<file path="src/rtl/frame_stream_ctrl.sv">
// frame_stream_ctrl: frame ingest FSM that feeds an external kernel and buffers its results in an output FIFO.
// Define FRAME_STREAM_PERF_CNT_EN to build the busy-cycle and input-stall counters.
module frame_stream_ctrl #(
    parameter int IMG_W      = 640,
    parameter int IMG_H      = 960,
    parameter int PIX_W      = 8,
    parameter int FIFO_DEPTH = 16,
    parameter int SLACK      = 4
) (
    input  logic                          clk,
    input  logic                          rstn,
    input  logic                          start,
    input  logic                          in_valid,
    input  logic [PIX_W-1:0]              in_data,
    output logic                          in_ready,
    output logic                          feed_valid,
    output logic [PIX_W-1:0]              feed_data,
    input  logic                          proc_valid,
    input  logic [PIX_W-1:0]              proc_data,
    input  logic                          rd_en,
    output logic [PIX_W-1:0]              rd_data,
    output logic                          rd_valid,
    output logic [$clog2(FIFO_DEPTH):0]   fifo_level,
    output logic [31:0]                   pixels_in,
    output logic [31:0]                   pixels_out,
    output logic [1:0]                    state,
    output logic                          busy,
    output logic                          done,
    output logic                          overflow,
    output logic [31:0]                   cycle_count,
    output logic [31:0]                   stall_count
);
    localparam int AW = $clog2(FIFO_DEPTH);
    localparam int LW = AW + 1;
    localparam logic [AW-1:0] PTR_ONE    = AW'(1);
    localparam logic [LW-1:0] LVL_ONE    = LW'(1);
    localparam logic [LW-1:0] LVL_FULL   = LW'(FIFO_DEPTH);
    localparam logic [LW-1:0] LVL_LIMIT  = LW'(FIFO_DEPTH - SLACK);
    localparam logic [31:0]   FRAME_PIX  = 32'(IMG_W * IMG_H);
    localparam logic [31:0]   CNT_MAX    = 32'hFFFF_FFFF;
    localparam logic [4:0]    QUIET_LAST = 5'd15;

    typedef enum logic [1:0] {IDLE = 2'd0, FEED = 2'd1, DRAIN = 2'd2, DONE = 2'd3} state_t;

    state_t             state_r;
    logic [PIX_W-1:0]   mem_r [FIFO_DEPTH];
    logic [AW-1:0]      wr_ptr_r, rd_ptr_r;
    logic [LW-1:0]      level_r;
    logic [4:0]         quiet_r;
    logic [31:0]        pixels_in_r, pixels_out_r;
    logic               overflow_r, feed_valid_r, rd_valid_r;
    logic [PIX_W-1:0]   feed_data_r, rd_data_r;

    logic in_ready_s, accept_s, rd_ok_s, wr_ok_s, drop_s, quiet_s;
    logic fifo_full_s, fifo_empty_s, start_ok_s, busy_s;

    // Handshake and FIFO qualification; a full FIFO still accepts a write when a read frees a slot.
    always_comb begin
        fifo_full_s  = (level_r == LVL_FULL);
        fifo_empty_s = (level_r == '0);
        busy_s       = (state_r == FEED) || (state_r == DRAIN);
        start_ok_s   = start && ((state_r == IDLE) || (state_r == DONE));
        in_ready_s   = (state_r == FEED) && (level_r < LVL_LIMIT);
        accept_s     = in_valid && in_ready_s;
        rd_ok_s      = rd_en && !fifo_empty_s;
        wr_ok_s      = proc_valid && (state_r != IDLE) && (!fifo_full_s || rd_ok_s);
        drop_s       = proc_valid && (state_r != IDLE) && fifo_full_s && !rd_en;
        quiet_s      = fifo_empty_s && !feed_valid_r && !proc_valid;
    end

    // Frame FSM, feed register and frame statistics; start clears take priority over same-cycle increments.
    always_ff @(posedge clk) begin
        if (!rstn) begin
            state_r      <= IDLE;
            quiet_r      <= 5'd0;
            pixels_in_r  <= 32'd0;
            pixels_out_r <= 32'd0;
            overflow_r   <= 1'b0;
            feed_valid_r <= 1'b0;
            feed_data_r  <= '0;
        end else begin
            feed_valid_r <= accept_s;
            if (accept_s) feed_data_r <= in_data;
            if (accept_s && (pixels_in_r != CNT_MAX)) pixels_in_r <= pixels_in_r + 32'd1;
            if (wr_ok_s && (pixels_out_r != CNT_MAX)) pixels_out_r <= pixels_out_r + 32'd1;
            if (drop_s) overflow_r <= 1'b1;
            case (state_r)
                IDLE, DONE: begin
                    if (start_ok_s) begin
                        state_r      <= FEED;
                        pixels_in_r  <= 32'd0;
                        pixels_out_r <= 32'd0;
                        overflow_r   <= 1'b0;
                    end
                end
                FEED: begin
                    if (accept_s && (pixels_in_r == FRAME_PIX - 32'd1)) state_r <= DRAIN;
                end
                DRAIN: begin
                    // Sixteen consecutive quiet cycles mean the kernel has nothing left in flight.
                    if (quiet_s) begin
                        if (quiet_r == QUIET_LAST) begin
                            state_r <= DONE;
                            quiet_r <= 5'd0;
                        end else begin
                            quiet_r <= quiet_r + 5'd1;
                        end
                    end else begin
                        quiet_r <= 5'd0;
                    end
                end
                default: state_r <= IDLE;
            endcase
        end
    end

    // FIFO pointers, occupancy and registered read port.
    always_ff @(posedge clk) begin
        if (!rstn) begin
            wr_ptr_r   <= '0;
            rd_ptr_r   <= '0;
            level_r    <= '0;
            rd_valid_r <= 1'b0;
            rd_data_r  <= '0;
        end else begin
            rd_valid_r <= rd_ok_s;
            if (rd_ok_s) begin
                rd_data_r <= mem_r[rd_ptr_r];
                rd_ptr_r  <= rd_ptr_r + PTR_ONE;
            end
            if (wr_ok_s) wr_ptr_r <= wr_ptr_r + PTR_ONE;
            case ({wr_ok_s, rd_ok_s})
                2'b10:   level_r <= level_r + LVL_ONE;
                2'b01:   level_r <= level_r - LVL_ONE;
                default: level_r <= level_r;
            endcase
        end
    end

    // FIFO storage; contents need no reset because occupancy is tracked by the pointers.
    always_ff @(posedge clk) begin
        if (wr_ok_s) mem_r[wr_ptr_r] <= proc_data;
    end

`ifdef FRAME_STREAM_PERF_CNT_EN
    logic [31:0] cycle_count_r, stall_count_r;

    // Saturating busy-cycle and input-stall counters, cleared by an accepted start.
    always_ff @(posedge clk) begin
        if (!rstn) begin
            cycle_count_r <= 32'd0;
            stall_count_r <= 32'd0;
        end else if (start_ok_s) begin
            cycle_count_r <= 32'd0;
            stall_count_r <= 32'd0;
        end else begin
            if (busy_s && (cycle_count_r != CNT_MAX)) cycle_count_r <= cycle_count_r + 32'd1;
            if ((state_r == FEED) && in_valid && !in_ready_s && (stall_count_r != CNT_MAX))
                stall_count_r <= stall_count_r + 32'd1;
        end
    end

    assign cycle_count = cycle_count_r;
    assign stall_count = stall_count_r;
`else
    assign cycle_count = 32'd0;
    assign stall_count = 32'd0;
`endif

    assign in_ready   = in_ready_s;
    assign feed_valid = feed_valid_r;
    assign feed_data  = feed_data_r;
    assign rd_valid   = rd_valid_r;
    assign rd_data    = rd_data_r;
    assign fifo_level = level_r;
    assign pixels_in  = pixels_in_r;
    assign pixels_out = pixels_out_r;
    assign overflow   = overflow_r;
    assign state      = state_r;
    assign busy       = busy_s;
    assign done       = (state_r == DONE);

endmodule
</file>
<file path="config.mk">
export PLATFORM = ihp-sg13g2
export DESIGN_NAME = frame_stream_ctrl
export DESIGN_NICKNAME = d
export VERILOG_FILES = /design/src/rtl/frame_stream_ctrl.sv
export SDC_FILE = /design/constraint.sdc
export NUM_CORES = 1
export LEC_CHECK = 0
export ABC_AREA = 1
export BUFFER_PORTS_ARGS = -buffer_cell sg13g2_buf_4
export CAP_MARGIN = 20
export CORE_MARGIN = 25
export CORE_UTILIZATION = 45
export DETAILED_ROUTE_END_ITERATION = 10
export PLACE_DENSITY = 0.76
export SLEW_MARGIN = 30
export SYNTH_ARGS = -nofsm -noshare
export SYNTH_HDL_FRONTEND = slang
export SYNTH_SLANG_ARGS = --single-unit
</file>
<file path="constraint.sdc">
create_clock -name clk -period 2.55 [get_ports clk]
set_input_delay 0.1275 -clock clk [delete_from_list [all_inputs] [get_ports clk]]
set_output_delay 0.1275 -clock clk [all_outputs]
set_load 0.02 [all_outputs]
</file>
==> results.sh, run 1 <==
export IMPL_first_pass_iters=4
export IMPL_rows=56
export IMPL_core_area_um2=45400
export IMPL_grt_overflow_total=0
export IMPL_hold_viol=0
export IMPL_hp_class="in2reg"
export IMPL_power_frac_seq_pct=54.0
export IMPL_wl_um=44000
export IMPL_crit_fanout=8
export IMPL_cts_buffers=38
export IMPL_start_kind="flip-flop"
export IMPL_pwr_share_comb_pct=15.1
export IMPL_ir_drop_mv=9.74
export IMPL_multiInputGateArea_um2=7800
export IMPL_tns_ns=0
export IMPL_io_buffers=114
export IMPL_fillers=2437
export IMPL_final_cell_area_um2=25800
export IMPL_place_congestion=0.554
export IMPL_post_cts_resized=0
export IMPL_route_metal3_wl_um=20200
export IMPL_path_class="reg2reg"
export IMPL_antenna_cells=0
export IMPL_p_total_uw=10200
export IMPL_report_final_slew_viol_count=0
export IMPL_grt_usage_pct=8.05
export IMPL_synth_area_um2=20800
export IMPL_antenna_found_initial=0
export IMPL_total_leakage_power_uw=1.38
export IMPL_htree_levels=3
export IMPL_cp_arrival_ns=1.92
export IMPL_dpl_hpwl_um=35600
export IMPL_grt_pass1_vias=9822
export IMPL_internal_power_uw=7980
export IMPL_yosysSeqAreaShare_pct=54.3
export IMPL_clkPwrFrac_pct=30.9
export IMPL_worst_ep_required_time_ns=2.70
export IMPL_synth_seq_cells=231
export IMPL_cts_buffer_depth=3
export IMPL_slew_headroom_pct=83.2
export IMPL_io_pins=179
export IMPL_routed_via_density=5.55
export IMPL_layout_min_cycle_time_ns=1.77
export IMPL_die_h_um=265
export IMPL_globalRoute_busiestLayer="Metal2"
export IMPL_avgSynthCellArea_um2=15.4
export IMPL_max_freq_mhz=564
export IMPL_drc=0
export IMPL_initial_core_util_pct=45.8
export IMPL_antenna_left=0
export IMPL_clk_pin_slew_worst_paths_ns=0.03
export IMPL_regArea_um2=11300
export IMPL_metal2_length_um=22800
export IMPL_power_density_nw_per_um2=395
export IMPL_grt_max_degree=9
export IMPL_use_metal3_pct=13.3
export IMPL_drv_fanout=0
export IMPL_setup_violations_final=0
export IMPL_area_growth_syn_to_layout_pct=23.9
export IMPL_clk_latency_ns=0.29
export IMPL_grtUsagemetal2_pct=19.4
export IMPL_swShare_pct=21.7
export IMPL_hold_path_depth=3
export IMPL_rsz0062_at_grt="no"
export IMPL_cts_hold_fix_buffers=0
export IMPL_cts_root_buf="buf_8"
export IMPL_worst_slew_pin_slew_ns=0.421
export IMPL_fin_skew_ns=0.00930
export IMPL_drive_gt1_share_pct=12.0
export IMPL_timing_max_cap_violations=0
export IMPL_drtIter0Drc=609
export IMPL_ys_types=35
export IMPL_syn_inst=1356
export IMPL_layout_nets=1788
export IMPL_grt_use_metal4_pct=0.0867
export IMPL_r2r_cells=8
export IMPL_wl_metal4_um=1020
export IMPL_clock_sinks=231
export IMPL_endpoint_kind="flip-flop"
export IMPL_cts_tree="built"
export IMPL_placedInstanceArea_um2=24100
export IMPL_die_area_um2=70300
export IMPL_postCtsSetupBuffers=0
export IMPL_utilization_pct=56.8
export IMPL_finalCritPeriodShare_pct=69.5
export IMPL_yosysWarnings=1
export IMPL_wl_per_cell_um=24.9
export IMPL_die_w_um=265
export IMPL_grt_pass1_wl_um=66500
export IMPL_p_sw_uw=2220
export IMPL_outcome="finished clean"
export IMPL_vias=9810
export IMPL_taps=0
Yosys cell counts:
library cell / number / area [um^2]
inv_8: 1 / 18.1
nand2_1: 223 / 1620
and2_2: 1 / 10.9
a21o_1: 1 / 12.7
and3_1: 1 / 12.7
tiehi: 1 / 7.26
inv_4: 1 / 10.9
nor4_2: 1 / 21.8
nand3b_1: 2 / 25.4
nor2b_2: 6 / 76.2
buf_2: 5 / 45.4
xor2_1: 2 / 29.0
inv_2: 8 / 58.1
nor2_1: 123 / 893
and2_1: 13 / 118
nor3_2: 4 / 65.3
nand2_2: 25 / 272
inv_1: 83 / 452
xnor2_1: 3 / 43.5
dfrbpq_1: 231 / 11300
a21oi_1: 64 / 581
nor2b_1: 22 / 200
buf_4: 16 / 232
nand3_1: 74 / 671
a22oi_1: 7 / 75.9
a221oi_1: 9 / 131
tielo: 1 / 7.26
nand4_1: 12 / 131
nor4_1: 7 / 76.2
nor2_2: 11 / 120
buf_8: 5 / 118
nor3_1: 66 / 599
nand2b_1: 51 / 463
o21ai_1: 171 / 1550
buf_1: 105 / 762
cell usage in the layout, fill, tap and decap left out, drive strengths merged:
| cell | Yosys | routed |
|---|---|---|
| and2 | 14 | 14 |
| a21o | 1 | 1 |
| nand2 | 248 | 248 |
| nor2 | 134 | 134 |
| xor2 | 2 | 2 |
| nor4 | 8 | 8 |
| dfrbpq | 231 | 231 |
| a21oi | 64 | 64 |
| nand3 | 74 | 74 |
| nand4 | 12 | 12 |
| nand3b | 2 | 2 |
| inv | 93 | 94 |
| o21ai | 171 | 171 |
| xnor2 | 3 | 3 |
| nor2b | 28 | 28 |
| a221oi | 9 | 9 |
| tielo | 1 | 64 |
| and3 | 1 | 1 |
| a22oi | 7 | 7 |
| nor3 | 70 | 70 |
| tiehi | 1 | 231 |
| nand2b | 51 | 51 |
| buf | 131 | 249 |
metal layers:
layer   vias up  part of all wire (%)
Metal2     4514                    52
Metal1     5109                     -
Metal3      183                    46
Metal5        -                 0.048
Metal4        4                   2.3
worst paths after layout:
check                      end        from  slack, ns
setup / recovery  mem_r[10][6]    state[0]       0.78
hold / removal     rd_ptr_r[2]        rstn       0.02
setup reg to reg  mem_r[10][6]    state[0]       0.78
hold reg to reg     quiet_r[4]  quiet_r[4]       0.28
power groups by stage:
stage	clock (uW)	sequential (uW)	combinational, uW
after floorplan	0	5540	1000
after global placement	0	5530	1490
after detailed placement	0	5540	1510
after CTS	3180	5500	1520
after global routing	3300	5530	1710
final	3150	5500	1540
state kept, by name (all words and copies together) (netlist names):
| name | flops |
|---|---|
| pixels_out | 32 |
| state | 2 |
| mem_r | 128 |
| quiet_r | 5 |
| pixels_in | 32 |
| rd_data | 8 |
| feed_data | 8 |
| rd_ptr_r | 4 |
| rd_valid | 1 |
| wr_ptr_r | 4 |
| fifo_level | 5 |
| feed_valid | 1 |
| overflow | 1 |
stage by stage:
stage               worst slack, ns  hold slack, ns  cells
detailed placement            0.829           0.277   1726
finish                        0.778          0.0201   1768
floorplan                      1.07           0.257   1649
global placement              0.837           0.266   1726
global route                  0.640         0.00968   1768
CTS                           0.795         0.00320   1768
worst max-delay path, stage by stage (launching register included):
cell      delay [ns]
dfrbpq_1        0.26
o21ai_1         0.15
nor2_2          0.19
inv_4           0.07
nor3_1          0.34
nand2_2         0.17
buf_1           0.16
buf_1           0.17
o21ai_1         0.12
cell type report:
cell class / instances / area share (%)
sequential: 231 / 43.9
multi-input combinational: 899 / 30.2
timing repair buffer: 208 / 9.06
tie: 295 / 8.30
clock buffer: 41 / 6.45
inverter: 93 / 2.09
clock inverter: 1 / 0.0211
cells by family (layout without fill, tap and decap cells):
kind of cell | after synthesis | after routing | share of synthesized area, %
AO/OA/AOI/OAI | 252 | 252 | 11.3
XOR/XNOR | 5 | 5 | 0.349
buffers and inverters | 224 | 343 | 8.15
flip-flops | 231 | 231 | 54.3
other | 2 | 295 | 0.0697
AND/OR/NAND/NOR | 642 | 642 | 25.8
Note: power is estimated with default switching activity, not from simulation.
==> inputs of run 2 (changes only) <==
Settings changed: ABC_AREA 1 to 0, PLACE_DENSITY 0.76 to 0.78.
Clock period 2.55 ns to 1.49 ns, I/O delays scaled along.
==> run 2 against run 1 <==
Maximum frequency is 23% higher. Cell area is 5.4% higher. Critical endpoint is now state[0]. Hold slack better by 0.056 ns. Combinational power is 11% higher.
==> results.sh, run 2 <==
export IMPL_outcome="finished clean"
export IMPL_route_metal3_wl_um=18400
export IMPL_layout_min_cycle_time_ns=1.44
export IMPL_power_density_nw_per_um2=589
export IMPL_fillers=2371
export IMPL_p_sw_uw=2780
export IMPL_drc=0
export IMPL_area_growth_syn_to_layout_pct=25.4
export IMPL_hp_class="in2reg"
export IMPL_routed_via_density=5.63
export IMPL_slew_headroom_pct=82.6
export IMPL_regArea_um2=11300
export IMPL_total_leakage_power_uw=1.43
export IMPL_yosysWarnings=1
export IMPL_clock_sinks=231
export IMPL_drtIter0Drc=436
export IMPL_critPathMaxStageDelay_ns=0.25
export IMPL_yosysSeqAreaShare_pct=52.2
export IMPL_fin_ws_ns=0.0465
export IMPL_first_pass_iters=5
export IMPL_htree_levels=3
export IMPL_start_kind="flip-flop"
export IMPL_clk_pin_slew_worst_paths_ns=0.03
export IMPL_wl_um=43100
export IMPL_p_total_uw=16000
export IMPL_report_final_slew_viol_count=0
export IMPL_worst_slew_pin_slew_ns=0.437
export IMPL_cts_tree="built"
export IMPL_final_cell_area_um2=27200
export IMPL_critical_path_top_cell_by_count="and3_1"
export IMPL_yosys_top_cells_count="231 x dfrbpq_1, 146 x mux2_1, 116 x buf_1"
export IMPL_finalCritPeriodShare_pct=96.9
export IMPL_io_pins=179
export IMPL_grt_overflow_total=0
export IMPL_tns_ns=0
export IMPL_endpoint_kind="flip-flop"
export IMPL_path_cells="nand3_1, nor2_1, buf_1, and3_1, nand4_1, and3_1"
export IMPL_antenna_found_initial=0
export IMPL_cts_root_buf="buf_8"
export IMPL_crit_path_top_delay_cell="nand4_1"
export IMPL_hold_viol=0
export IMPL_initial_core_util_pct=46.0
export IMPL_syn_inst=1115
export IMPL_io_buffers=114
export IMPL_die_area_um2=72600
export IMPL_ir_drop_mv=20.4
export IMPL_yosys_area_top_type_share_pct=52.2
export IMPL_clk_latency_ns=0.29
export IMPL_largest_register_ffs=128
export IMPL_internal_power_uw=13200
export IMPL_vias=8784
export IMPL_synth_seq_cells=231
export IMPL_avgSynthCellArea_um2=19.4
export IMPL_grt_pass1_vias=9067
export IMPL_setup_violations_final=0
export IMPL_dpl_hpwl_um=32500
export IMPL_synth_area_top_cells="dfrbpq_1 52%, mux2_1 12%, mux4_1 5.3%, buf_1 3.9%, a21oi_1 3.1%"
export IMPL_placedInstanceArea_um2=25100
export IMPL_pre_cts_slack_ns=0.0150
export IMPL_wl_per_cell_um=27.6
export IMPL_core_area_um2=47200
export IMPL_synth_top_flop_cell="dfrbpq_1"
export IMPL_largest_register="mem_r"
export IMPL_worst_ep_required_time_ns=1.66
export IMPL_drv_fanout=0
export IMPL_place_congestion=0.553
export IMPL_final_cell_mix="231 x tiehi, 228 x dfrbpq_1, 146 x mux2_1"
export IMPL_pwr_share_comb_pct=10.7
export IMPL_cp_arrival_ns=1.62
export IMPL_cts_buffers=38
export IMPL_power_frac_seq_pct=55.5
export IMPL_timing_max_cap_violations=0
export IMPL_max_freq_mhz=693
export IMPL_clkPwrFrac_pct=33.8
export IMPL_rows=57
export IMPL_path_class="reg2reg"
export IMPL_swShare_pct=17.4
export IMPL_ys_types=37
export IMPL_grt_usage_pct=7.64
export IMPL_layout_nets=1580
export IMPL_die_h_um=269
export IMPL_grt_max_degree=9
export IMPL_crit_fanout=6
export IMPL_antenna_left=0
export IMPL_synth_largest_area_cell="dfrbpq_1"
export IMPL_cts_buffer_depth=3
export IMPL_mostFrequentLayoutCell="tiehi"
export IMPL_antenna_cells=0
export IMPL_synth_most_common_cell="dfrbpq_1"
export IMPL_metal2_length_um=23700
export IMPL_die_w_um=269
export IMPL_wl_metal4_um=925
export IMPL_multiInputGateArea_um2=8690
export IMPL_synth_area_um2=21700
export IMPL_grt_pass1_wl_um=65300
export IMPL_utilization_pct=57.7
export IMPL_drive_gt1_share_pct=13.7
export IMPL_taps=0
export IMPL_fin_skew_ns=0.00519
-- run 2: cell count changes after synthesis, sizes merged, moves of 40 or more --
| cell | change |
|---|---|
| buf | +42 |
| inv | -63 |
| mux2 | +146 |
| nand2 | -188 |
| nand2b | -40 |
| nand3 | -42 |
| nor2 | -62 |
| nor3 | -43 |
| o21ai | -122 |
-- run 2: power by group through the flow --
stage                     sequential, uW  combinational [uW]  clock (uW)
after global placement              8940                1640           0
after floorplan                     8940                1250           0
after CTS                           8880                1700        5450
after detailed placement            8940                1660           0
final                               8880                1710        5410
after global routing                8900                1850        5680
-- run 2: logic make-up after synthesis --
logic type	after synthesis	synth area share [%]
multiplexers	176	17.5
other	2	0.0670
flip-flops	231	52.2
buffers and inverters	203	7.77
XOR/XNOR	19	1.27
AND/OR/NAND/NOR	341	15.0
AO/OA/AOI/OAI	143	6.23
-- run 2: repair_timing --
action,CTS,global route
hold buffers,17,0
endpoints found under the hold margin,30,0
endpoints found under the setup margin,2,95
setup buffers,2,7
resized for setup,0,15
pin swaps,2,7
-- run 2: final cells by class --
| type | instances | share of cell area, % |
|---|---|---|
| Timing Repair Buffer | 283 | 11.8 |
| Clock buffer | 41 | 6.12 |
| Multi-Input combinational cell | 679 | 32.0 |
| Clock inverter | 1 | 0.0200 |
| Tie cell | 295 | 7.87 |
| Inverter | 30 | 0.601 |
| Sequential cell | 231 | 41.6 |
-- run 2: worst paths after layout --
path | start | to | slack [ns] | depth (start not counted)
max reg2reg | pixels_in[2] | state[0] | 0.05 | 6
min reg2reg | quiet_r[4] | quiet_r[4] | 0.28 | 2
min | rd_en | overflow | 0.08 | 4
max | pixels_in[2] | state[0] | 0.05 | 6
-- run 2: metrics by stage --
step	hold slack, ns	instances
after floorplan	0.180	1408
after global placement	0.248	1492
after detailed placement	0.252	1492
after CTS	0.0540	1553
after global routing	0.0646	1560
final	0.0758	1560
-- run 2: critical path, delay by kind of cell (launching register included) --
family	cells	cell delay (ns)
simple gates	5	0.94
flops	1	0.24
buf+inv	1	0.15
-- run 2: layer usage --
metal   vias to the layer above  part of all wire, %  track usage, %
Metal1                     4649                    -               -
Metal2                     3987                   55            19.4
Metal3                      148                   43            11.9
Metal4                        0                  2.1               0
Metal5                        -                    0               0
==> inputs of run 3 (changes only) <==
Settings changed: CTS_BUF_LIST set to sg13g2_buf_4 sg13g2_buf_8.
==> run 3 against run 2 <==
Cell area shrank 2.6%. Largest cell class unchanged. Sequential share of layout area grew 1.1 points. Register-to-register slack is essentially flat.
==> results.sh, run 3 (same netlist as run 2, synthesis figures left out) <==
export IMPL_outcome="finished clean"
export IMPL_grt_max_degree=9
export IMPL_wl_metal4_um=699
export IMPL_hold_viol=0
export IMPL_layout_nets=1579
export IMPL_path_class="reg2reg"
export IMPL_power_density_nw_per_um2=535
export IMPL_clk_latency_ns=0.28
export IMPL_cp_arrival_ns=1.59
export IMPL_grt_pass1_vias=9005
export IMPL_place_congestion=0.553
export IMPL_htree_levels=3
export IMPL_cts_buffer_depth=3
export IMPL_report_final_slew_viol_count=0
export IMPL_grt_overflow_total=0
export IMPL_area_growth_syn_to_layout_pct=22.2
export IMPL_die_area_um2=72600
export IMPL_antenna_found_initial=0
export IMPL_drive_gt1_share_pct=13.8
export IMPL_die_h_um=269
export IMPL_drv_fanout=0
export IMPL_fin_ws_ns=0.0603
export IMPL_pre_cts_slack_ns=0.0150
export IMPL_taps=0
export IMPL_slew_headroom_pct=82.8
export IMPL_drc=0
export IMPL_finalCritPeriodShare_pct=96.0
export IMPL_final_cell_area_um2=26500
export IMPL_vias=8710
export IMPL_cts_tree="built"
export IMPL_dpl_hpwl_um=32500
export IMPL_routed_via_density=5.59
export IMPL_cts_buffers=38
export IMPL_whs_ns=0.0924
export IMPL_placedInstanceArea_um2=25100
export IMPL_grt_pass1_wl_um=64200
export IMPL_total_leakage_power_uw=1.45
export IMPL_die_w_um=269
export IMPL_io_buffers=114
export IMPL_tns_ns=0
export IMPL_first_pass_iters=4
export IMPL_worst_slew_pin_slew_ns=0.430
export IMPL_p_total_uw=14200
export IMPL_mostFrequentLayoutCell="tiehi"
export IMPL_wl_um=42500
export IMPL_clk_pin_slew_worst_paths_ns=0.03
export IMPL_antenna_cells=0
export IMPL_largest_register_ffs=128
export IMPL_start_kind="flip-flop"
export IMPL_core_area_um2=47200
export IMPL_timing_max_cap_violations=0
export IMPL_route_metal3_wl_um=18300
export IMPL_ir_drop_mv=9.71
export IMPL_metal2_length_um=23500
export IMPL_endpoint_kind="flip-flop"
export IMPL_final_cell_mix="231 x tiehi, 228 x dfrbpq_1, 146 x mux2_1"
export IMPL_largest_register="mem_r"
export IMPL_rows=57
export IMPL_hp_class="in2reg"
export IMPL_drtIter0Drc=421
export IMPL_layout_min_cycle_time_ns=1.43
export IMPL_io_pins=179
export IMPL_crit_fanout=6
export IMPL_antenna_left=0
export IMPL_clock_sinks=231
export IMPL_wl_per_cell_um=27.2
export IMPL_worst_ep_required_time_ns=1.65
export IMPL_grt_usage_pct=7.49
export IMPL_initial_core_util_pct=46.0
export IMPL_max_freq_mhz=699
export IMPL_setup_violations_final=0
export IMPL_cts_root_buf="buf_8"
export IMPL_fin_skew_ns=0.00975
## run 3: path summary, 6_finish.rpt
kind / startpoint / endpoint / slack, ns / cells past startpoint
worst min-delay path: start / state[0] / 0.09 / 4
worst max-delay path: pixels_in[2] / state[0] / 0.06 / 6
worst min register to register: quiet_r[4] / quiet_r[4] / 0.28 / 2
worst max register to register: pixels_in[2] / state[0] / 0.06 / 6
## run 3: per-layer routing
layer / share of wire (%) / up-vias / GRT usage [%]
Metal1: - / 4648 / -
Metal2: 55 / 3930 / 18.8
Metal3: 43 / 132 / 11.8
Metal4: 1.6 / 0 / 0.0769
Metal5: 0 / - / 0
## run 3: timing repair
item	in CTS	in global routing
pin swaps	1	4
cloned	0	0
setup endpoints to repair	1	89
resized for setup	0	14
hold endpoints to repair	25	2
hold buffers	16	1
setup buffers	1	7
## run 3: critical path: stages, from the launching register on
cell      delay (ns)
dfrbpq_1        0.24
nand3_1         0.18
nor2_1          0.15
buf_1           0.15
and3_1          0.20
nand4_1         0.25
and3_1          0.16
## run 3: through the flow
step	util, %	instances
final	56.2	1559
after global routing	56.2	1559
after CTS	55.9	1551
after detailed placement	53.2	1492
after global placement	53.2	1492
after floorplan	-	1408
## run 3: area by class of cell
class	instances	area, um^2
clock buffers	41	967
multi-input cells	679	8690
repair buffers	282	3190
flip-flops and latches	231	11300
fillers	2453	20700
clock inverters	1	5.44
inverters	30	163
tie cells	295	2140
## run 3: where the power goes
| part | total (uW) | switching (uW) | internal (uW) |
|---|---|---|---|
| logic | 1710 | 800 | 912 |
| clock network | 3600 | 1560 | 2030 |
| registers | 8860 | 122 | 8730 |
| total | 14200 | 2490 | 11700 |
